This design was run with modified .lib files in place of the original ASAP7 PDK's. Gate delays, capacitances and power were changed (see the excerpt below), so these are not the results of the original ASAP7. The PDK's .lef, .gds and wire RC files are unchanged.

## config.mk

```make
export PLATFORM = asap7
export DESIGN_NAME = daq_arbiter
export DESIGN_NICKNAME = d
export VERILOG_FILES = /design/src/rtl/daq_pkg.sv /design/src/rtl/sync_fifo.sv /design/src/rtl/daq_arbiter.sv
export SDC_FILE = /design/constraint.sdc
export NUM_CORES = 2
export LEC_CHECK = 0
export ABC_CLOCK_PERIOD_IN_PS = 690
export BUFFER_PORTS_ARGS = -buffer_cell BUFx2_ASAP7_75t_R
export CELL_PAD_IN_SITES_DETAIL_PLACEMENT = 1
export CELL_PAD_IN_SITES_GLOBAL_PLACEMENT = 2
export CORE_ASPECT_RATIO = 1.4
export CORE_UTILIZATION = 43
export CORNER = TC
export CTS_CLUSTER_DIAMETER = 20
export DETAILED_ROUTE_END_ITERATION = 16
export GPL_ROUTABILITY_DRIVEN = 0
export PLACE_DENSITY_LB_ADDON = 0.1
export SYNTH_ARGS = -nofsm -noshare
export SYNTH_HDL_FRONTEND = slang
export SYNTH_SLANG_ARGS = --single-unit
export TC_NLDM_LIB_FILES = /design/modified/asap7sc7p5t_AO_RVT_TT_nldm_211120.lib /design/modified/asap7sc7p5t_INVBUF_RVT_TT_nldm_220122.lib /design/modified/asap7sc7p5t_OA_RVT_TT_nldm_211120.lib /design/modified/asap7sc7p5t_SIMPLE_RVT_TT_nldm_211120.lib /design/modified/asap7sc7p5t_SEQ_RVT_TT_nldm_220123.lib
```

## constraint.sdc

```tcl
# times in ps, capacitances in fF
create_clock -name clk -period 690 [get_ports clk]
set_input_delay 103.5 -clock clk [delete_from_list [all_inputs] [get_ports clk]]
set_output_delay 103.5 -clock clk [all_outputs]
set_load 2 [all_outputs]
```

## src/rtl/daq_pkg.sv

```systemverilog
// Shared DAQ definitions: word width, source type codes and arbiter state encoding.
package daq_pkg;

  localparam int DAQ_WORD_BITS = 32;

  localparam logic [3:0] DAQT_NONE    = 4'h0;
  localparam logic [3:0] DAQT_ENCODER = 4'h1;
  localparam logic [3:0] DAQT_ADC     = 4'h2;
  localparam logic [3:0] DAQT_STATUS  = 4'h3;
  localparam logic [3:0] DAQT_EVENT   = 4'h4;

  typedef enum logic [0:0] {
    IDLE = 1'b0,
    BUSY = 1'b1
  } arb_state_e;

endpackage

```

## src/rtl/sync_fifo.sv

```systemverilog
// Synchronous first-word fall-through FIFO; pointers carry one extra bit so that
// full and empty differ, and the head word is read straight from storage.
module sync_fifo #(
  parameter int WIDTH = 33,
  parameter int DEPTH = 64
) (
  input  logic                     clk,
  input  logic                     rst,
  input  logic                     push,
  input  logic [WIDTH-1:0]         wdata,
  input  logic                     pop,
  output logic [WIDTH-1:0]         rdata,
  output logic [$clog2(DEPTH):0]   level,
  output logic                     full,
  output logic                     empty
);

  localparam int AW = $clog2(DEPTH);
  localparam logic [AW:0] PTR_ONE = (AW + 1)'(1);

  logic [AW:0]      wr_ptr_q, wr_ptr_d;
  logic [AW:0]      rd_ptr_q, rd_ptr_d;
  logic [WIDTH-1:0] mem_q [DEPTH];
  logic             do_push;
  logic             do_pop;

  assign level   = wr_ptr_q - rd_ptr_q;
  assign full    = level[AW];
  assign empty   = (level == '0);
  assign rdata   = mem_q[rd_ptr_q[AW-1:0]];
  assign do_pop  = pop & ~empty;
  // A pop frees the head slot in the same cycle, so a full FIFO may still accept.
  assign do_push = push & (~full | do_pop);

  // Next pointer values.
  always_comb begin
    wr_ptr_d = wr_ptr_q;
    rd_ptr_d = rd_ptr_q;
    if (do_push) begin
      wr_ptr_d = wr_ptr_q + PTR_ONE;
    end else begin
      wr_ptr_d = wr_ptr_q;
    end
    if (do_pop) begin
      rd_ptr_d = rd_ptr_q + PTR_ONE;
    end else begin
      rd_ptr_d = rd_ptr_q;
    end
  end

  // Pointer registers.
  always_ff @(posedge clk or posedge rst) begin
    if (rst) begin
      wr_ptr_q <= '0;
      rd_ptr_q <= '0;
    end else begin
      wr_ptr_q <= wr_ptr_d;
      rd_ptr_q <= rd_ptr_d;
    end
  end

  // Storage write; contents need no reset since the pointers define validity.
  always_ff @(posedge clk) begin
    if (do_push) begin
      mem_q[wr_ptr_q[AW-1:0]] <= wdata;
    end
  end

endmodule

```

## src/rtl/daq_arbiter.sv

```systemverilog
// Round-robin arbiter over NSRC DAQ sources: locks to the granted source until its
// end word or a timeout, reserving MAX_PKT FIFO slots before every grant.
module daq_arbiter
  import daq_pkg::*;
#(
  parameter int NSRC       = 4,
  parameter int FIFO_DEPTH = 64,
  parameter int MAX_PKT    = 4,
  parameter int TIMEOUT    = 255
) (
  input  logic                            clk,
  input  logic                            rst,
  input  logic [NSRC-1:0]                 daq_req,
  output logic [NSRC-1:0]                 daq_grant,
  input  logic [NSRC*DAQ_WORD_BITS-1:0]   daq_data,
  input  logic [NSRC-1:0]                 daq_valid,
  input  logic [NSRC-1:0]                 daq_end,
  output logic [DAQ_WORD_BITS-1:0]        out_data,
  output logic                            out_end,
  output logic                            out_valid,
  input  logic                            out_ready,
  output logic [$clog2(FIFO_DEPTH):0]     fifo_level,
  output logic [7:0]                      err_count,
  output logic                            overflow,
  input  logic                            clear_err
);

  localparam int SW = (NSRC > 1) ? $clog2(NSRC) : 1;
  localparam int LW = $clog2(FIFO_DEPTH) + 1;
  localparam int TW = $clog2(TIMEOUT + 1);
  localparam logic [SW-1:0] RR_INIT  = SW'(NSRC - 1);
  localparam logic [TW-1:0] TMO_LOAD = TW'(TIMEOUT);
  localparam logic [TW-1:0] TMO_ONE  = TW'(1);
  localparam logic [LW-1:0] FIFO_CAP = LW'(FIFO_DEPTH);
  localparam logic [LW-1:0] PKT_RES  = LW'(MAX_PKT);

  // First requester strictly after 'last', wrapping modulo NSRC.
  function automatic logic [SW-1:0] rr_pick(input logic [NSRC-1:0] req,
                                            input logic [SW-1:0]   last);
    logic [SW-1:0] win;
    logic [SW-1:0] idx;
    win = last;
    for (int k = NSRC; k >= 1; k--) begin
      idx = SW'((int'(last) + k) % NSRC);
      win = req[idx] ? idx : win;
    end
    return win;
  endfunction

  arb_state_e              state_q, state_d;
  logic [SW-1:0]           sel_q, sel_d;
  logic [SW-1:0]           rr_ptr_q, rr_ptr_d;
  logic [TW-1:0]           tmo_q, tmo_d;
  logic [NSRC-1:0]         grant_q, grant_d;
  logic [7:0]              err_q, err_d;
  logic                    ovf_q, ovf_d;

  logic [DAQ_WORD_BITS-1:0] src_word [NSRC];
  logic [NSRC-1:0]          sel_mask;
  logic [SW-1:0]            win;
  logic [LW-1:0]            level;
  logic [DAQ_WORD_BITS:0]   fifo_rdata;
  logic                     fifo_full;
  logic                     fifo_empty;
  logic                     fifo_drop;
  logic                     can_grant;
  logic                     push;
  logic                     stray;
  logic                     tmo_hit;

  for (genvar g = 0; g < NSRC; g++) begin : g_src
    assign src_word[g] = daq_data[g*DAQ_WORD_BITS +: DAQ_WORD_BITS];
  end

  // One-hot view of the locked source, used to spot writes from anyone else.
  always_comb begin
    sel_mask = '0;
    for (int i = 0; i < NSRC; i++) begin
      sel_mask[i] = (sel_q == SW'(i));
    end
  end

  assign win       = rr_pick(daq_req, rr_ptr_q);
  assign can_grant = (|daq_req) && ((FIFO_CAP - level) >= PKT_RES);
  assign fifo_drop = push & fifo_full & ~(out_ready & ~fifo_empty);

  // Arbitration and lock next-state.
  always_comb begin
    state_d  = state_q;
    sel_d    = sel_q;
    rr_ptr_d = rr_ptr_q;
    tmo_d    = tmo_q;
    grant_d  = '0;
    push     = 1'b0;
    stray    = 1'b0;
    tmo_hit  = 1'b0;
    case (state_q)
      IDLE: begin
        stray = |daq_valid;
        if (can_grant) begin
          grant_d[win] = 1'b1;
          sel_d        = win;
          rr_ptr_d     = win;
          tmo_d        = TMO_LOAD;
          state_d      = BUSY;
        end else begin
          state_d = IDLE;
        end
      end
      BUSY: begin
        stray = |(daq_valid & ~sel_mask);
        if (daq_valid[sel_q]) begin
          push  = 1'b1;
          tmo_d = TMO_LOAD;
          if (daq_end[sel_q]) begin
            state_d = IDLE;
          end else begin
            state_d = BUSY;
          end
        end else if (tmo_q <= TMO_ONE) begin
          tmo_d   = '0;
          tmo_hit = 1'b1;
          state_d = IDLE;
        end else begin
          tmo_d = tmo_q - TMO_ONE;
        end
      end
      default: begin
        state_d = IDLE;
      end
    endcase
  end

  // Error counter and sticky overflow; clear wins over a same-cycle event.
  always_comb begin
    err_d = err_q;
    ovf_d = ovf_q;
    if (clear_err) begin
      err_d = 8'd0;
      ovf_d = 1'b0;
    end else begin
      ovf_d = ovf_q | fifo_drop;
      if ((stray | tmo_hit) && (err_q != 8'hFF)) begin
        err_d = err_q + 8'd1;
      end else begin
        err_d = err_q;
      end
    end
  end

  // Arbiter state and registered outputs.
  always_ff @(posedge clk or posedge rst) begin
    if (rst) begin
      state_q  <= IDLE;
      sel_q    <= '0;
      rr_ptr_q <= RR_INIT;
      tmo_q    <= '0;
      grant_q  <= '0;
      err_q    <= 8'd0;
      ovf_q    <= 1'b0;
    end else begin
      state_q  <= state_d;
      sel_q    <= sel_d;
      rr_ptr_q <= rr_ptr_d;
      tmo_q    <= tmo_d;
      grant_q  <= grant_d;
      err_q    <= err_d;
      ovf_q    <= ovf_d;
    end
  end

  sync_fifo #(
    .WIDTH (DAQ_WORD_BITS + 1),
    .DEPTH (FIFO_DEPTH)
  ) u_fifo (
    .clk   (clk),
    .rst   (rst),
    .push  (push),
    .wdata ({daq_end[sel_q], src_word[sel_q]}),
    .pop   (out_ready),
    .rdata (fifo_rdata),
    .level (level),
    .full  (fifo_full),
    .empty (fifo_empty)
  );

  assign daq_grant  = grant_q;
  assign out_data   = fifo_rdata[DAQ_WORD_BITS-1:0];
  assign out_end    = fifo_rdata[DAQ_WORD_BITS];
  assign out_valid  = ~fifo_empty;
  assign fifo_level = level;
  assign err_count  = err_q;
  assign overflow   = ovf_q;

endmodule
```

## asap7_excerpts/config.mk

```make
# Excerpt of asap7/config.mk
# A value set with ?= is a default, which the design's own settings replace.
export DONT_USE_CELLS          = *x1p*_ASAP7* *xp*_ASAP7*
export DONT_USE_CELLS          += SDF* ICG*
export IO_PLACER_H             ?= M4
export IO_PLACER_V             ?= M5
export PLACE_DENSITY ?= 0.60
export MIN_ROUTING_LAYER       ?= M2
export MIN_CLK_ROUTING_LAYER   ?= M4
export MAX_ROUTING_LAYER       ?= M7
```

## asap7_excerpts/tech.lef

```lef
# Excerpt of asap7/lef/asap7_tech_1x_201209.lef
LAYER M1
  TYPE ROUTING ;
  DIRECTION VERTICAL ;
  PITCH 0.036 ;
  WIDTH 0.018 ;
END M1
LAYER M2
  TYPE ROUTING ;
  DIRECTION HORIZONTAL ;
  WIDTH 0.018 ;
  PITCH 0.045 0.036 ;
END M2
LAYER M3
  TYPE ROUTING ;
  DIRECTION VERTICAL ;
  PITCH 0.036 ;
  WIDTH 0.018 ;
END M3
LAYER M4
  TYPE ROUTING ;
  DIRECTION HORIZONTAL ;
  PITCH 0.048 ;
  WIDTH 0.024 ;
END M4
LAYER M5
  TYPE ROUTING ;
  DIRECTION VERTICAL ;
  PITCH 0.048 ;
  WIDTH 0.024 ;
END M5
LAYER M6
  TYPE ROUTING ;
  DIRECTION HORIZONTAL ;
  PITCH 0.064 ;
  WIDTH 0.032 ;
END M6
LAYER M7
  TYPE ROUTING ;
  DIRECTION VERTICAL ;
  PITCH 0.064 ;
  WIDTH 0.032 ;
  TYPE ROUTING ;
  DIRECTION VERTICAL ;
END M7
# Excerpt of asap7/lef/asap7sc7p5t_28_R_1x_220121a.lef
SITE asap7sc7p5t
  CLASS CORE ;
  SIZE 0.054 BY 0.270 ;
END asap7sc7p5t
```

## asap7_excerpts/setRC.tcl

```tcl
# Excerpt of asap7/setRC.tcl
# Resistance in kohm and capacitance in fF, per um of wire. Final timing uses extracted values instead.
set_layer_rc -layer M2 -resistance 4.62311E-02 -capacitance 1.84542E-01
set_layer_rc -layer M3 -resistance 3.63251E-02 -capacitance 1.53955E-01
set_layer_rc -layer M4 -resistance 2.03083E-02 -capacitance 1.89434E-01
set_layer_rc -layer M5 -resistance 1.93005E-02 -capacitance 1.71593E-01
set_layer_rc -layer M6 -resistance 1.18619E-02 -capacitance 1.76146E-01
set_layer_rc -layer M7 -resistance 1.25311E-02 -capacitance 1.47030E-01
set_wire_rc -signal -resistance 3.23151E-02 -capacitance 1.73323E-01
set_wire_rc -clock -resistance 5.13971E-02 -capacitance 1.44549E-01
```

## asap7_excerpts/modified/cells.lib

```liberty
/* Modified .lib (not the original ASAP7 values) */
/* An excerpt, not the whole library; the values are the modified ones that the flow read. It holds,
   for a selection of cell families, the type with the most instances after synthesis. It also
   covers part of the worst setup path after synthesis. Some of that path's arcs have their delay
   table, with only the index points near the path's slews and loads. Of an arc's conditions, only
   those that set its delay on the path are kept. The other tables are samples, cut to their first
   index points. All files have the units and conditions of the first. Everything else is left out.
   */
/* /design/modified/asap7sc7p5t_AO_RVT_TT_nldm_211120.lib (modified) */
library (asap7sc7p5t_AO_RVT_TT_nldm_211120) {
  delay_model : table_lookup;
  capacitive_load_unit (1,ff);
  leakage_power_unit : "1pW";
  time_unit : "1ps";
  voltage_unit : "1V";
  input_threshold_pct_fall : 50;
  input_threshold_pct_rise : 50;
  nom_voltage : 0.7;
  output_threshold_pct_fall : 50;
  output_threshold_pct_rise : 50;
  slew_lower_threshold_pct_fall : 10;
  slew_lower_threshold_pct_rise : 10;
  slew_upper_threshold_pct_fall : 90;
  slew_upper_threshold_pct_rise : 90;
  lu_table_template (delay_template_7x7_x1) {
    variable_1 : input_net_transition;
    variable_2 : total_output_net_capacitance;
  }
  cell (AO21x1_ASAP7_75t_R) {
    area : 0.08748;
    leakage_power () {
      value : 120.12;
    }
    pin (Y) {
      direction : output;
      function : "(A1 * A2) + (B)";
      max_capacitance : 46.08;
      timing () {
        related_pin : "A1";
        timing_sense : positive_unate;
        timing_type : combinational;
        cell_rise (delay_template_7x7_x1) {
          index_1 ("5, 10, 20");
          index_2 ("0.72, 1.44");
          values ( \
            "14.3042, 17.1118", \
            "15.2547, 18.0609", \
            "17.0006, 19.8098" \
          );
        }
      }
    }
    pin (A1) {
      direction : input;
      capacitance : 0.533784;
    }
    pin (A2) {
      direction : input;
      capacitance : 0.547219;
    }
    pin (B) {
      direction : input;
      capacitance : 0.547908;
    }
  }
}
/* /design/modified/asap7sc7p5t_INVBUF_RVT_TT_nldm_220122.lib (modified) */
library (asap7sc7p5t_INVBUF_RVT_TT_nldm_211120) {
  lu_table_template (delay_template_7x7_x1) {
    variable_1 : input_net_transition;
    variable_2 : total_output_net_capacitance;
  }
  cell (BUFx2_ASAP7_75t_R) {
    area : 0.0729;
    leakage_power () {
      value : 143.247;
    }
    pin (Y) {
      direction : output;
      function : "A";
      max_capacitance : 92.16;
      timing () {
        related_pin : "A";
        timing_sense : positive_unate;
        timing_type : combinational;
        cell_fall (delay_template_7x7_x1) {
          index_1 ("10, 20, 40");
          index_2 ("2.88, 5.76");
          values ( \
            "28.7986, 35.3252", \
            "33.2557, 39.6992", \
            "41.4428, 47.9951" \
          );
        }
      }
    }
    pin (A) {
      direction : input;
      capacitance : 0.480851;
    }
  }
  cell (INVx1_ASAP7_75t_R) {
    area : 0.04374;
    leakage_power () {
      value : 83.3888;
    }
    pin (Y) {
      direction : output;
      function : "!A";
      max_capacitance : 46.08;
      timing () {
        related_pin : "A";
        timing_sense : negative_unate;
        timing_type : combinational;
        cell_rise (delay_template_7x7_x1) {
          index_1 ("20, 40");
          index_2 ("0.72, 1.44, 2.88, 5.76");
          values ( \
            "13.68, 18.0169, 24.9742, 38.2998", \
            "18.5141, 24.4243, 33.3186, 47.155" \
          );
        }
      }
    }
    pin (A) {
      direction : input;
      capacitance : 0.619928;
    }
  }
}
/* /design/modified/asap7sc7p5t_OA_RVT_TT_nldm_211120.lib (modified) */
library (asap7sc7p5t_OA_RVT_TT_nldm_211120) {
  lu_table_template (delay_template_7x7_x1) {
    variable_1 : input_net_transition;
    variable_2 : total_output_net_capacitance;
  }
  power_lut_template (power_template_7x7_x1) {
    variable_1 : input_transition_time;
    variable_2 : total_output_net_capacitance;
  }
  cell (OA21x2_ASAP7_75t_R) {
    area : 0.10206;
    leakage_power () {
      value : 176.044;
    }
    pin (Y) {
      direction : output;
      function : "(A1 * B) + (A2 * B)";
      max_capacitance : 92.16;
      internal_power () {
        related_pin : "B";
        when : "(!A1 * A2)";
        rise_power (power_template_7x7_x1) {
          index_1 ("5, 10, 20");
          index_2 ("1.44, 2.88, 5.76");
          values ( \
            "0.140738, 0.147539, 0.15444", \
            "0.137738, 0.144334, 0.151411", \
            "0.134347, 0.137401, 0.145087" \
          );
        }
      }
    }
    pin (A1) {
      direction : input;
      capacitance : 0.63234;
    }
    pin (A2) {
      direction : input;
      capacitance : 0.666776;
    }
    pin (B) {
      direction : input;
      capacitance : 0.652826;
    }
  }
  cell (OA31x2_ASAP7_75t_R) {
    area : 0.2187;
    pin (Y) {
      direction : output;
      function : "(A1 * B1) + (A2 * B1) + (A3 * B1)";
      max_capacitance : 92.16;
      timing () {
        related_pin : "A3";
        timing_sense : positive_unate;
        timing_type : combinational;
        cell_rise (delay_template_7x7_x1) {
          index_1 ("5, 10, 20");
          index_2 ("2.88, 5.76, 11.52");
          values ( \
            "28.6585, 35.2291, 47.0638", \
            "30.0358, 36.5817, 48.4459", \
            "32.9457, 39.4924, 51.3401" \
          );
        }
      }
    }
    pin (A1) {
      direction : input;
      capacitance : 1.0052;
    }
    pin (A2) {
      direction : input;
      capacitance : 1.0104;
    }
    pin (A3) {
      direction : input;
      capacitance : 1.21255;
    }
    pin (B1) {
      direction : input;
      capacitance : 0.572052;
    }
  }
}
/* /design/modified/asap7sc7p5t_SIMPLE_RVT_TT_nldm_211120.lib (modified) */
library (asap7sc7p5t_SIMPLE_RVT_TT_nldm_211120) {
  lu_table_template (delay_template_7x7_x1) {
    variable_1 : input_net_transition;
    variable_2 : total_output_net_capacitance;
  }
  power_lut_template (power_template_7x7_x1) {
    variable_1 : input_transition_time;
    variable_2 : total_output_net_capacitance;
  }
  cell (AND2x2_ASAP7_75t_R) {
    area : 0.08748;
    leakage_power () {
      value : 313.053;
    }
    pin (Y) {
      direction : output;
      function : "(A * B)";
      max_capacitance : 92.16;
    }
    pin (A) {
      direction : input;
      capacitance : 0.541325;
    }
    pin (B) {
      direction : input;
      capacitance : 0.589481;
    }
  }
  cell (AND3x4_ASAP7_75t_R) {
    area : 0.20412;
    pin (Y) {
      direction : output;
      function : "(A * B * C)";
      max_capacitance : 184.32;
      timing () {
        related_pin : "C";
        timing_sense : positive_unate;
        timing_type : combinational;
        cell_rise (delay_template_7x7_x1) {
          index_1 ("10, 20, 40");
          index_2 ("2.88, 5.76");
          values ( \
            "37.957, 43.4604", \
            "40.5761, 46.0597", \
            "44.9155, 50.4406" \
          );
        }
      }
    }
    pin (A) {
      direction : input;
      capacitance : 1.1143;
    }
    pin (B) {
      direction : input;
      capacitance : 1.06718;
    }
    pin (C) {
      direction : input;
      capacitance : 1.10297;
    }
  }
  cell (FAx1_ASAP7_75t_R) {
    area : 0.20412;
    pin (CON) {
      direction : output;
      function : "(!A * !B) + (!A * !CI) + (!B * !CI)";
      max_capacitance : 46.08;
      timing () {
        related_pin : "A";
        timing_sense : negative_unate;
        timing_type : combinational;
        when : "(!B * CI)";
        cell_fall (delay_template_7x7_x1) {
          index_1 ("40, 80");
          index_2 ("0.72, 1.44, 2.88, 5.76");
          values ( \
            "24.8504, 29.9748, 39.4556, 57.5913", \
            "31.3694, 37.5615, 48.513, 68.0284" \
          );
        }
      }
    }
    pin (SN) {
      direction : output;
      function : "(A * B * !CI) + (A * !B * CI) + (!A * B * CI) + (!A * !B * !CI)";
      max_capacitance : 46.08;
    }
    pin (A) {
      direction : input;
      capacitance : 2.06446;
    }
    pin (B) {
      direction : input;
      capacitance : 2.25628;
    }
    pin (CI) {
      direction : input;
      capacitance : 1.68874;
    }
  }
  cell (MAJx2_ASAP7_75t_R) {
    area : 0.13122;
    leakage_power () {
      value : 241.868;
    }
    pin (Y) {
      direction : output;
      function : "(A * B) + (A * C) + (B * C)";
      max_capacitance : 92.16;
    }
    pin (A) {
      direction : input;
      capacitance : 0.675308;
    }
    pin (B) {
      direction : input;
      capacitance : 1.27431;
    }
    pin (C) {
      direction : input;
      capacitance : 1.08368;
    }
  }
  cell (NAND2x1_ASAP7_75t_R) {
    area : 0.08748;
    leakage_power () {
      value : 169.698;
    }
    pin (Y) {
      direction : output;
      function : "(!A) + (!B)";
      max_capacitance : 46.08;
      timing () {
        related_pin : "B";
        timing_sense : negative_unate;
        timing_type : combinational;
        cell_fall (delay_template_7x7_x1) {
          index_1 ("10, 20");
          index_2 ("0.72, 1.44, 2.88");
          values ( \
            "10.994, 13.8706, 19.4596", \
            "13.7913, 17.6969, 23.9567" \
          );
        }
      }
      internal_power () {
        related_pin : "B";
        rise_power (power_template_7x7_x1) {
          index_1 ("5, 10, 20");
          index_2 ("0.72, 1.44, 2.88");
          values ( \
            "0.149299, 0.155238, 0.160048", \
            "0.143426, 0.148079, 0.153461", \
            "0.137615, 0.141156, 0.146519" \
          );
        }
      }
    }
    pin (A) {
      direction : input;
      capacitance : 1.0793;
    }
    pin (B) {
      direction : input;
      capacitance : 1.07946;
    }
  }
  cell (NOR2x1_ASAP7_75t_R) {
    area : 0.08748;
    leakage_power () {
      value : 132.942;
    }
    pin (Y) {
      direction : output;
      function : "(!A * !B)";
      max_capacitance : 46.08;
      timing () {
        related_pin : "A";
        timing_sense : negative_unate;
        timing_type : combinational;
        cell_rise (delay_template_7x7_x1) {
          index_1 ("5, 10");
          index_2 ("0.72, 1.44, 2.88");
          values ( \
            "12.06, 15.7057, 22.8878", \
            "14.0138, 17.6883, 24.9077" \
          );
        }
      }
    }
    pin (A) {
      direction : input;
      capacitance : 0.771047;
    }
    pin (B) {
      direction : input;
      capacitance : 0.783229;
    }
  }
  cell (OR3x1_ASAP7_75t_R) {
    area : 0.08748;
    leakage_power () {
      value : 125.459;
    }
    pin (Y) {
      direction : output;
      function : "(A) + (B) + (C)";
      max_capacitance : 46.08;
      timing () {
        related_pin : "A";
        timing_sense : positive_unate;
        timing_type : combinational;
        cell_rise (delay_template_7x7_x1) {
          index_1 ("5, 10, 20");
          index_2 ("0.72, 1.44, 2.88");
          values ( \
            "11.7081, 14.4012, 19.519", \
            "13.1828, 15.8707, 20.9966", \
            "15.7128, 18.4072, 23.5388" \
          );
        }
      }
    }
    pin (A) {
      direction : input;
      capacitance : 0.461377;
    }
    pin (B) {
      direction : input;
      capacitance : 0.431388;
    }
    pin (C) {
      direction : input;
      capacitance : 0.431611;
    }
  }
  cell (TIEHIx1_ASAP7_75t_R) {
    area : 0.04374;
    leakage_power () {
      value : 1.86765;
    }
    pin (H) {
      direction : output;
      function : "1";
    }
  }
  cell (XNOR2x2_ASAP7_75t_R) {
    area : 0.16038;
    leakage_power () {
      value : 416.305;
    }
    pin (Y) {
      direction : output;
      function : "(A * B) + (!A * !B)";
      max_capacitance : 92.16;
      timing () {
        related_pin : "A";
        timing_sense : positive_unate;
        timing_type : combinational;
        when : "B";
        cell_rise (delay_template_7x7_x1) {
          index_1 ("5, 10, 20");
          index_2 ("1.44, 2.88");
          values ( \
            "30.1645, 35.2553", \
            "31.755, 36.845", \
            "34.8517, 39.9249" \
          );
        }
      }
    }
    pin (A) {
      direction : input;
      capacitance : 0.748944;
    }
    pin (B) {
      direction : input;
      capacitance : 0.724068;
    }
  }
}
/* /design/modified/asap7sc7p5t_SEQ_RVT_TT_nldm_220123.lib (modified) */
library (asap7sc7p5t_SEQ_RVT_TT_nldm_220123) {
  lu_table_template (delay_template_7x7) {
    variable_1 : input_net_transition;
    variable_2 : total_output_net_capacitance;
  }
  power_lut_template (passive_power_template_7x1) {
    variable_1 : input_transition_time;
  }
  cell (DFFASRHQNx1_ASAP7_75t_R) {
    area : 0.37908;
    pin (QN) {
      direction : output;
      function : "IQN";
      max_capacitance : 46.08;
      timing () {
        related_pin : "CLK";
        timing_sense : non_unate;
        timing_type : rising_edge;
        cell_fall (delay_template_7x7) {
          index_1 ("5, 10");
          index_2 ("0.72, 1.44");
          values ( \
            "51.7931, 57.5517", \
            "53.4875, 59.2593" \
          );
        }
      }
    }
    pin (CLK) {
      direction : input;
      capacitance : 0.509189;
    }
    pin (D) {
      direction : input;
      capacitance : 0.617847;
    }
    pin (RESETN) {
      direction : input;
      capacitance : 0.813769;
    }
    pin (SETN) {
      direction : input;
      capacitance : 1.1874;
    }
    ff (IQN,IQNN) {
      clear : "!SETN";
      clocked_on : "CLK";
      next_state : "!D";
      preset : "!RESETN";
    }
  }
  cell (DFFHQNx1_ASAP7_75t_R) {
    area : 0.2916;
    leakage_power () {
      value : 234.332;
    }
    pin (QN) {
      direction : output;
      function : "IQN";
      max_capacitance : 46.08;
    }
    pin (CLK) {
      direction : input;
      capacitance : 0.52221;
      internal_power () {
        when : "(!D * !QN)";
        fall_power (passive_power_template_7x1) {
          index_1 ("5, 10");
          values ( \
            "0.321349, 0.319427" \
          );
        }
      }
    }
    pin (D) {
      direction : input;
      capacitance : 0.614704;
    }
    ff (IQN,IQNN) {
      clocked_on : "CLK";
      next_state : "!D";
    }
  }
}
```

(results with the modified .lib)
Word-level counts from Yosys, hierarchy flattened
Memory sizes are Yosys's and may differ from the RTL's.
Index checks and enable logic that the tools add are counted.
{"block": "totals", "regBits": 40, "ramBits": 2112, "wordCells": 102, "mem_count": 1}
{"block": "classes", "addsub": 10, "magnitude_cmp": 10, "n_eq_ne": 5, "muxes": 43, "bitwise_logic": 14, "n_reduce_logical": 10}
{"name": "u_fifo.mem_q", "words": 64, "word_bits": 33, "rd": 1, "rd_clocked_by_memory_dff": 0, "wr": 1, "line_no": "sync_fifo.sv:23", "rtl": "logic [WIDTH-1:0] mem_q [DEPTH];"}
{"op": "$bmux W32 S2", "n": 1}
{"op": "$mux W32", "n": 2}
{"op": "$mux W8", "n": 5}
{"op": "$mux W1", "n": 19}
{"op": "$lt A2 B3 Y1 const B", "n": 6}
{"op": "$pmux W8 S2", "n": 1}
{"op": "$add A7 B1 Y7 const B", "n": 2}
{"op": "$bmux W1 S2", "n": 6}
{"op": "$reduce_or A4 Y1", "n": 3}
{"op": "$add A8 B1 Y8 const B", "n": 1}
{"op": "$le A8 B1 Y1 const B", "n": 1}
{"op": "$mux W2", "n": 4}
{"op": "$mux W4", "n": 2}
{"op": "$ne A8 B8 Y1 const B", "n": 1}
{"op": "$sub A8 B1 Y8 const B", "n": 1}
{"op": "$ge A7 B3 Y1 const B", "n": 1}
{"op": "$logic_not A7 Y1", "n": 1}
{"op": "$sub A7 B7 Y7", "n": 1}
{"op": "$sub A7 B7 Y7 const A", "n": 1}
{"op": "$add A2 B1 Y2 const B", "n": 2}
{"op": "$add A2 B2 Y2 const B", "n": 2}
{"op": "$and A1 B1 Y1", "n": 4}
{"op": "$and A4 B4 Y4", "n": 1}
{"op": "$eq A2 B2 Y1 const B", "n": 2}
{"op": "other kinds (14)", "n": 22}

Depth between registers and ports, before layout
{"block": "logic_depth", "ltp_word": 13, "ltp_mapped": 18, "ltp_nobuf": 11}

Modules after synthesis
Synthesis repeated with hierarchy kept, for this count alone.
{"block": "unflattened", "hier_cells": 11822, "hier_area_um2": 1513.783}
{"mod": "sync_fifo", "n_inst": 1, "cells_per_inst": 11419, "area_per_inst_um2": 1470.378}
{"mod": "daq_arbiter", "n_inst": 1, "cells_per_inst": 403, "area_per_inst_um2": 43.405}

Least setup slack after synthesis
Ideal clock, no wire load.
{"block": "synth_path", "path_kind": "register to register", "start": "register u_fifo.rd_ptr_q[1]", "end": "memory u_fifo.mem_q[18][23]", "setup_ps": 21.2, "arrival_ps": 626.1, "required_ps": 668.8, "slack_ps": 42.7, "path_stages_with_launch": 19, "path_buffers": 9, "cell_sequence": "DFFASRHQNx1 -> BUFx2 -> INVx1 -> BUFx2 -> BUFx2 -> BUFx2 -> BUFx2 -> FAx1 -> MAJx2 -> OAI21x1 -> AND3x4 -> OA31x2 -> BUFx4f -> AND3x1 -> BUFx2 -> BUFx6f -> BUFx12f -> NAND2x1 -> OAI21x1"}
{"block": "synth_via", "elab_chain_cells": 8}
{"element": "start, declared", "line_no": "sync_fifo.sv:22", "rtl": "logic [AW:0] rd_ptr_q, rd_ptr_d;"}
{"element": "start signal, assigned", "line_no": "sync_fifo.sv:58", "rtl": "rd_ptr_q <= rd_ptr_d;"}
{"element": "$sub A7 B7 Y7 (*)", "line_no": "sync_fifo.sv:27", "rtl": "assign level = wr_ptr_q - rd_ptr_q;"}
{"element": "$logic_not A7 Y1", "line_no": "sync_fifo.sv:29", "rtl": "assign empty = (level == '0);"}
{"element": "$not A1 Y1", "line_no": "sync_fifo.sv:31", "rtl": "assign do_pop = pop & ~empty;"}
{"element": "$and A1 B1 Y1", "line_no": "sync_fifo.sv:31"}
{"element": "$or A1 B1 Y1 (*)", "line_no": "sync_fifo.sv:33", "rtl": "assign do_push = push & (~full | do_pop);"}
{"element": "$and A1 B1 Y1 (*)", "line_no": "sync_fifo.sv:33"}
{"element": "$mux W1 (*)", "line_no": "sync_fifo.sv:64", "rtl": "if (do_push) begin"}
{"element": "$mux W1 (not written as such) (*)", "line_no": "sync_fifo.sv:65", "rtl": "mem_q[wr_ptr_q[AW-1:0]] <= wdata;"}
{"element": "end, declared", "line_no": "sync_fifo.sv:23"}
Every way passes the cells marked *; elsewhere a longest branch is shown, timed or not.

Worst setup path in the final report
{"block": "layout_path", "start": "register u_fifo.rd_ptr_q[0]", "end": "output port out_data[20]"}
{"block": "layout_via", "elab_chain_cells": 1}
{"element": "$mem_v2 Z64 W33"}
{"element": "end, declared", "line_no": "daq_arbiter.sv:18", "rtl": "output logic [DAQ_WORD_BITS-1:0] out_data,"}
Every way passes these cells.

Cells and area after synthesis, for the excerpt's cell types
{"lib_cell": "NAND2x1", "n": 2514, "total_area_um2": 219.925}
{"lib_cell": "DFFHQNx1", "n": 2112, "total_area_um2": 615.859}
{"lib_cell": "OA21x2", "n": 1396, "total_area_um2": 142.476}
{"lib_cell": "AO21x1", "n": 1243, "total_area_um2": 108.738}
{"lib_cell": "BUFx2", "n": 937, "total_area_um2": 68.307}
{"lib_cell": "AND2x2", "n": 589, "total_area_um2": 51.526}
{"lib_cell": "OR3x1", "n": 412, "total_area_um2": 36.042}
{"lib_cell": "INVx1", "n": 390, "total_area_um2": 17.059}
{"lib_cell": "NOR2x1", "n": 59, "total_area_um2": 5.161}
{"lib_cell": "DFFASRHQNx1", "n": 40, "total_area_um2": 15.163}
{"lib_cell": "XNOR2x2", "n": 17, "total_area_um2": 2.726}
{"lib_cell": "MAJx2", "n": 4, "total_area_um2": 0.525}
{"lib_cell": "OA31x2", "n": 2, "total_area_um2": 0.437}
{"lib_cell": "AND3x4", "n": 1, "total_area_um2": 0.204}
{"lib_cell": "FAx1", "n": 1, "total_area_um2": 0.204}
{"lib_cell": "TIEHIx1", "n": 1, "total_area_um2": 0.044}
{"lib_cell": "types not in the excerpt (29)", "n": 2144, "total_area_um2": 242.655}
{"lib_cell": "total", "n": 11862, "total_area_um2": 1527.051}

Slew, load and delay along the worst setup path after synthesis
Ideal clock, no wire load.
{"block": "synth_path_start", "path_kind": "register to register", "launch_clock_arrival_ps": 0.0}
{"lib_cell": "DFFASRHQNx1", "pins": "CLK to QN", "edge_in_out": "rise to fall", "input_slew_ps": 0.0, "fanout": 1, "load_fF": 0.48, "cell_delay_ps": 48.2}
{"lib_cell": "BUFx2", "pins": "A to Y", "edge_in_out": "fall to fall", "input_slew_ps": 18.8, "fanout": 8, "load_fF": 4.27, "cell_delay_ps": 35.9}
{"lib_cell": "INVx1", "pins": "A to Y", "edge_in_out": "fall to rise", "input_slew_ps": 23.5, "fanout": 4, "load_fF": 2.27, "cell_delay_ps": 23.3}
{"lib_cell": "BUFx2", "pins": "A to Y", "edge_in_out": "rise to rise", "input_slew_ps": 29.7, "fanout": 10, "load_fF": 4.81, "cell_delay_ps": 40.0}
{"lib_cell": "BUFx2", "pins": "A to Y", "edge_in_out": "rise to rise", "input_slew_ps": 31.2, "fanout": 10, "load_fF": 4.61, "cell_delay_ps": 40.0}
{"lib_cell": "BUFx2", "pins": "A to Y", "edge_in_out": "rise to rise", "input_slew_ps": 30.2, "fanout": 10, "load_fF": 4.78, "cell_delay_ps": 40.1}
{"lib_cell": "BUFx2", "pins": "A to Y", "edge_in_out": "rise to rise", "input_slew_ps": 31.1, "fanout": 10, "load_fF": 7.08, "cell_delay_ps": 46.2}
{"lib_cell": "FAx1", "pins": "A to CON", "edge_in_out": "rise to fall", "input_slew_ps": 43.2, "fanout": 2, "load_fF": 1.73, "cell_delay_ps": 32.5}
{"lib_cell": "MAJx2", "pins": "C to Y", "edge_in_out": "fall to fall", "input_slew_ps": 44.2, "fanout": 3, "load_fF": 2.84, "cell_delay_ps": 44.8}
{"lib_cell": "OAI21x1", "pins": "A2 to Y", "edge_in_out": "fall to rise", "input_slew_ps": 18.7, "fanout": 2, "load_fF": 1.65, "cell_delay_ps": 17.5}
{"lib_cell": "AND3x4", "pins": "C to Y", "edge_in_out": "rise to rise", "input_slew_ps": 22.9, "fanout": 2, "load_fF": 1.80, "cell_delay_ps": 39.2}
{"lib_cell": "OA31x2", "pins": "A3 to Y", "edge_in_out": "rise to rise", "input_slew_ps": 15.7, "fanout": 6, "load_fF": 4.62, "cell_delay_ps": 35.7}
{"lib_cell": "BUFx4f", "pins": "A to Y", "edge_in_out": "rise to rise", "input_slew_ps": 26.7, "fanout": 10, "load_fF": 6.55, "cell_delay_ps": 33.9}
{"lib_cell": "AND3x1", "pins": "A to Y", "edge_in_out": "rise to rise", "input_slew_ps": 23.2, "fanout": 1, "load_fF": 0.48, "cell_delay_ps": 33.3}
{"lib_cell": "BUFx2", "pins": "A to Y", "edge_in_out": "rise to rise", "input_slew_ps": 15.0, "fanout": 3, "load_fF": 2.21, "cell_delay_ps": 27.7}
{"lib_cell": "BUFx6f", "pins": "A to Y", "edge_in_out": "rise to rise", "input_slew_ps": 17.4, "fanout": 10, "load_fF": 11.29, "cell_delay_ps": 31.4}
{"lib_cell": "BUFx12f", "pins": "A to Y", "edge_in_out": "rise to rise", "input_slew_ps": 25.9, "fanout": 10, "load_fF": 10.78, "cell_delay_ps": 29.6}
{"lib_cell": "NAND2x1", "pins": "B to Y", "edge_in_out": "rise to fall", "input_slew_ps": 17.1, "fanout": 1, "load_fF": 1.43, "cell_delay_ps": 16.5}
{"lib_cell": "OAI21x1", "pins": "B to Y", "edge_in_out": "fall to rise", "input_slew_ps": 25.4, "fanout": 1, "load_fF": 0.61, "cell_delay_ps": 10.5}
{"block": "synth_capture", "arrival_ps": 626.1, "required_ps": 668.8, "slack_ps": 42.7}

(results with the modified .lib)
==> results.md <==
* Fin. max-slew vios at 0
* Layout cell share with drive strength beyond 1 at between 30 and 40%
* M4 WL at 3.19 mm
* CP max stage cell: DFFASRHQNx1
* Avg Cell Area, Syn at ~0.13 um^2
* Main combinational cell family by area after synthesis: compound AO/OA/AOI/OAI gates
* Crit-path cells: BUFx6f > INVx8 > BUFx10 > BUFx16f > OA211x2 > OR3x1 > AOI21x1 > OR3x1 > NAND2x1 > AOI21x1 > BUFx6f
* Synth cell types at 45
* Yosys reg bits at roughly 2.2k
* Net load switching power at around 0.0076 W
* WL/cell at between 3 and 4 um
* PD cells at 9610 mW/mm^2
* Starting Density at 43.2%
* Crit path DAT at roughly 640 ps
* Io pins at 198
* Largest net degree at the start of global routing at a little under 80
* CTS H-tree lvls at 4
* RSZ-0062 raised after global routing: yes
* Commonest non-fill, non-tap cell in the layout: NAND2x1
* Failing checks: setup timing
* Power, Total at ~0.016 W
* Max layer used: M6
* # port buffers at slightly below 200
* Switching share of power at 47.7%
* Final critical-path setup slack at -54.0 ps
* DRC at 0
* Max-slew headroom at about a fifth
* Detailed Place HPWL at 30.7 mm
* Max-cap violations at 0
* Simple-gate area share of the yosys netlist at 22.6%
* Sequential area share after synthesis at roughly two fifths
* CTS tree: built
* GR Util All Layers at 14.2%
* Vias/cell at 8.65
* Clk_skew at between 10 and 15 ps
* CP max stage delay at 75 ps
* Crit path max-delay family: buffers and inverters
* Final WL at roughly 47 mm
* CTS Buf Count at between 100 and 150
* Detail Route Antenna Nets at 0
* Clk network pwr share at around 19%
* Fillers at 21.6k
* Setup violations, final at 34
* Initial DRT Pass Iterations at 5
* Fin crit share at 108%
* Ant diodes at 0
* Seq pwr share at ~28%
* Worst vdd ir at approximately 4.0 mV
* Ys flop type: DFFHQNx1
* Adder and majority gate portion of the synthesized area at 0.0477%
* TritonCTS Sinks at 2152
* Bufs and invs on worst path at 5
* Compound-Gate Fraction of Synth Area at approximately 28%
* Die H at between 70 and 80 um
* Nets@finish at approximately 12k
* Final Hold Viols at 0
* Clock tree buffer depth at 4
* Critical Path RT at approximately 590 ps
* XOR/XNOR Fraction of Synth Area at less than 1%
* Synthesis-to-finish area growth at 7.94%
* Die area at about 0.0038 mm^2
* Root buf cell: BUFx16f
* DIE WIDTH at roughly 52 um
* Grt total ovfl at 0
* Clk pin slew, worst setup/hold paths at about 19 ps
* Critical Path Source Type: flop
* Vias after detailed routing at approximately 110k
* Post-synth ARST share at under 10%
* Crit path max fanout at slightly below 80
* WL M3 at about 25 mm
* Setup crit end kind: output port
* Vias in the first global route at about 98k
* Setup Total Neg Slack at -1028 ps
* Outcome: finished with violations
* Clock latency on the worst-skew pair at ~160 ps
* Leakage at 2020 nW
* Post-synthesis cell count at about 12k
* Synthesized area at approximately 0.0015 mm^2
* Yosys warns at 1
* Kind of critical path: reg2out
* DR iter-0 viols at ~1.8k
* Comb pwr share at between 50% and 60%
* Tightest Pin Transition at around 250 ps
* Internal power at 0.00828 W
* Core area at approximately 0.0035 mm^2
* DRT M2 WL at 17.7 mm
* Most frequent cells in the layout: 2499 x NAND2x1, 2112 x DFFHQNx1, 1396 x OA21x2, 1241 x AO21x1, 731 x OAI21x1
* Worst Hold Class: in2reg
* Fmax at between 1000 and 1500 MHz
* FP Rows at 260
* Final min period at between 700 and 800 ps
* First-pass GRT wire length at roughly 65 mm
## final timing paths
| path | startpoint | to | slack, ps | depth (start not counted) |
|---|---|---|---|---|
| worst max-delay path | u_fifo.rd_ptr_q[0] | out_data[20] | -54 | 11 |
| worst min-delay path | daq_valid[0] | err_count[7] | 32 | 5 |
| worst max register to register | u_fifo.rd_ptr_q[0] | u_fifo.mem_q[22][20] | 28 | 13 |
| worst min register to register | u_fifo.mem_q[17][3] | u_fifo.mem_q[17][3] | 51 | 1 |
| max in group asynchronous | rst | rr_ptr_q[0] | 569 | 5 |
| min in group asynchronous | rst | err_count[3] | 34 | 5 |
## repair_timing
action                     in CTS  in global routing
setup buffers                  52                 18
gates resized for setup       363                176
hold buffers                   15                  0
hold endpoints to repair       26                  0
setup endpoints to repair      35                 35
pin swaps                      56                 83
gates cloned                   46                 31
## through the flow
step	util, %	hold slack [ps]	setup WS [ps]	instance area [um^2]	std cells
6_report	46.7	32.5	-54.0	1650	12664
5_1_grt	46.7	21.0	-67.8	1650	12664
4_1_cts	46.3	0.372	-65.6	1630	12618
3_5_place_dp	43.3	51.2	61.4	1530	12270
3_3_place_gp	43.3	50.7	64.2	1530	12270
2_1_floorplan	-	49.4	42.7	1530	11901
## tightest hold or removal path, cell delays in order
cell      delay [ps]
BUFx2             22
OA22x2            24
AOI221x1          10
NOR2x1            18
OA21x2            25
## registers in the layout (all words and copies together) (netlist names), 2 cells and up
signal	count
u_fifo.mem_q	2112
err_count	8
tmo_q	8
u_fifo.rd_ptr_q	7
u_fifo.wr_ptr_q	7
daq_grant	4
rr_ptr_q	2
sel_q	2
## per-layer routing
layer	up-vias	GRT usage [%]
M7	-	0
M4	506	2.12
M5	2	2.37
M1	39205	-
M2	64976	31.5
M3	4857	32.4
M6	0	0
## power groups by stage
stage	combinational, W	clock (W)	sequential (W)
2_1_floorplan	0.00621	0	0.00422
3_3_place_gp	0.00799	0	0.00442
3_5_place_dp	0.00804	0	0.00444
5_1_grt	0.00892	0.00305	0.00443
6_report	0.00855	0.00293	0.00436
4_1_cts	0.00840	0.00295	0.00436
## cells in the mapped netlist, drive strengths merged, types with 7 or more instances
| cell type | number | area, um^2 |
|---|---|---|
| OR2 | 220 | 19.2 |
| XOR2 | 7 | 1.12 |
| NAND2 | 2515 | 220 |
| OA21 | 1396 | 142 |
| BUF | 1216 | 102 |
| AND3 | 130 | 11.5 |
| AO21 | 1243 | 109 |
| NOR2 | 59 | 5.16 |
| OR3 | 412 | 36.0 |
| OAI21 | 731 | 85.3 |
| AND2 | 589 | 51.5 |
| XNOR2 | 18 | 2.90 |
| DFFASRHQN | 40 | 15.2 |
| OA211 | 589 | 68.7 |
| DFFHQN | 2112 | 616 |
| AOI21 | 157 | 18.3 |
| INV | 391 | 17.1 |
## layout make-up
| class | count | area [um^2] | share of cell area (%) |
|---|---|---|---|
| inverters | 391 | 17.5 | 1.06 |
| well taps | 782 | 22.8 | 1.38 |
| clock buffers | 216 | 74.3 | 4.51 |
| repair buffers | 962 | 116 | 7.05 |
| clock inverters | 19 | 2.45 | 0.149 |
| multi-input cells | 8102 | 782 | 47.5 |
| tie cells | 40 | 1.75 | 0.106 |
| flip-flops and latches | 2152 | 631 | 38.3 |
## logic make-up after synthesis
kind of cell / after synthesis
and+or+nand+nor: 3939
other: 1
DFF: 2152
AOI/OAI and AO/OA: 4133
xor gates and xnor gates: 25
buffers and inverters: 1607
adders and majority gates: 5
No activity file was read; power rests on OpenSTA's default activity.
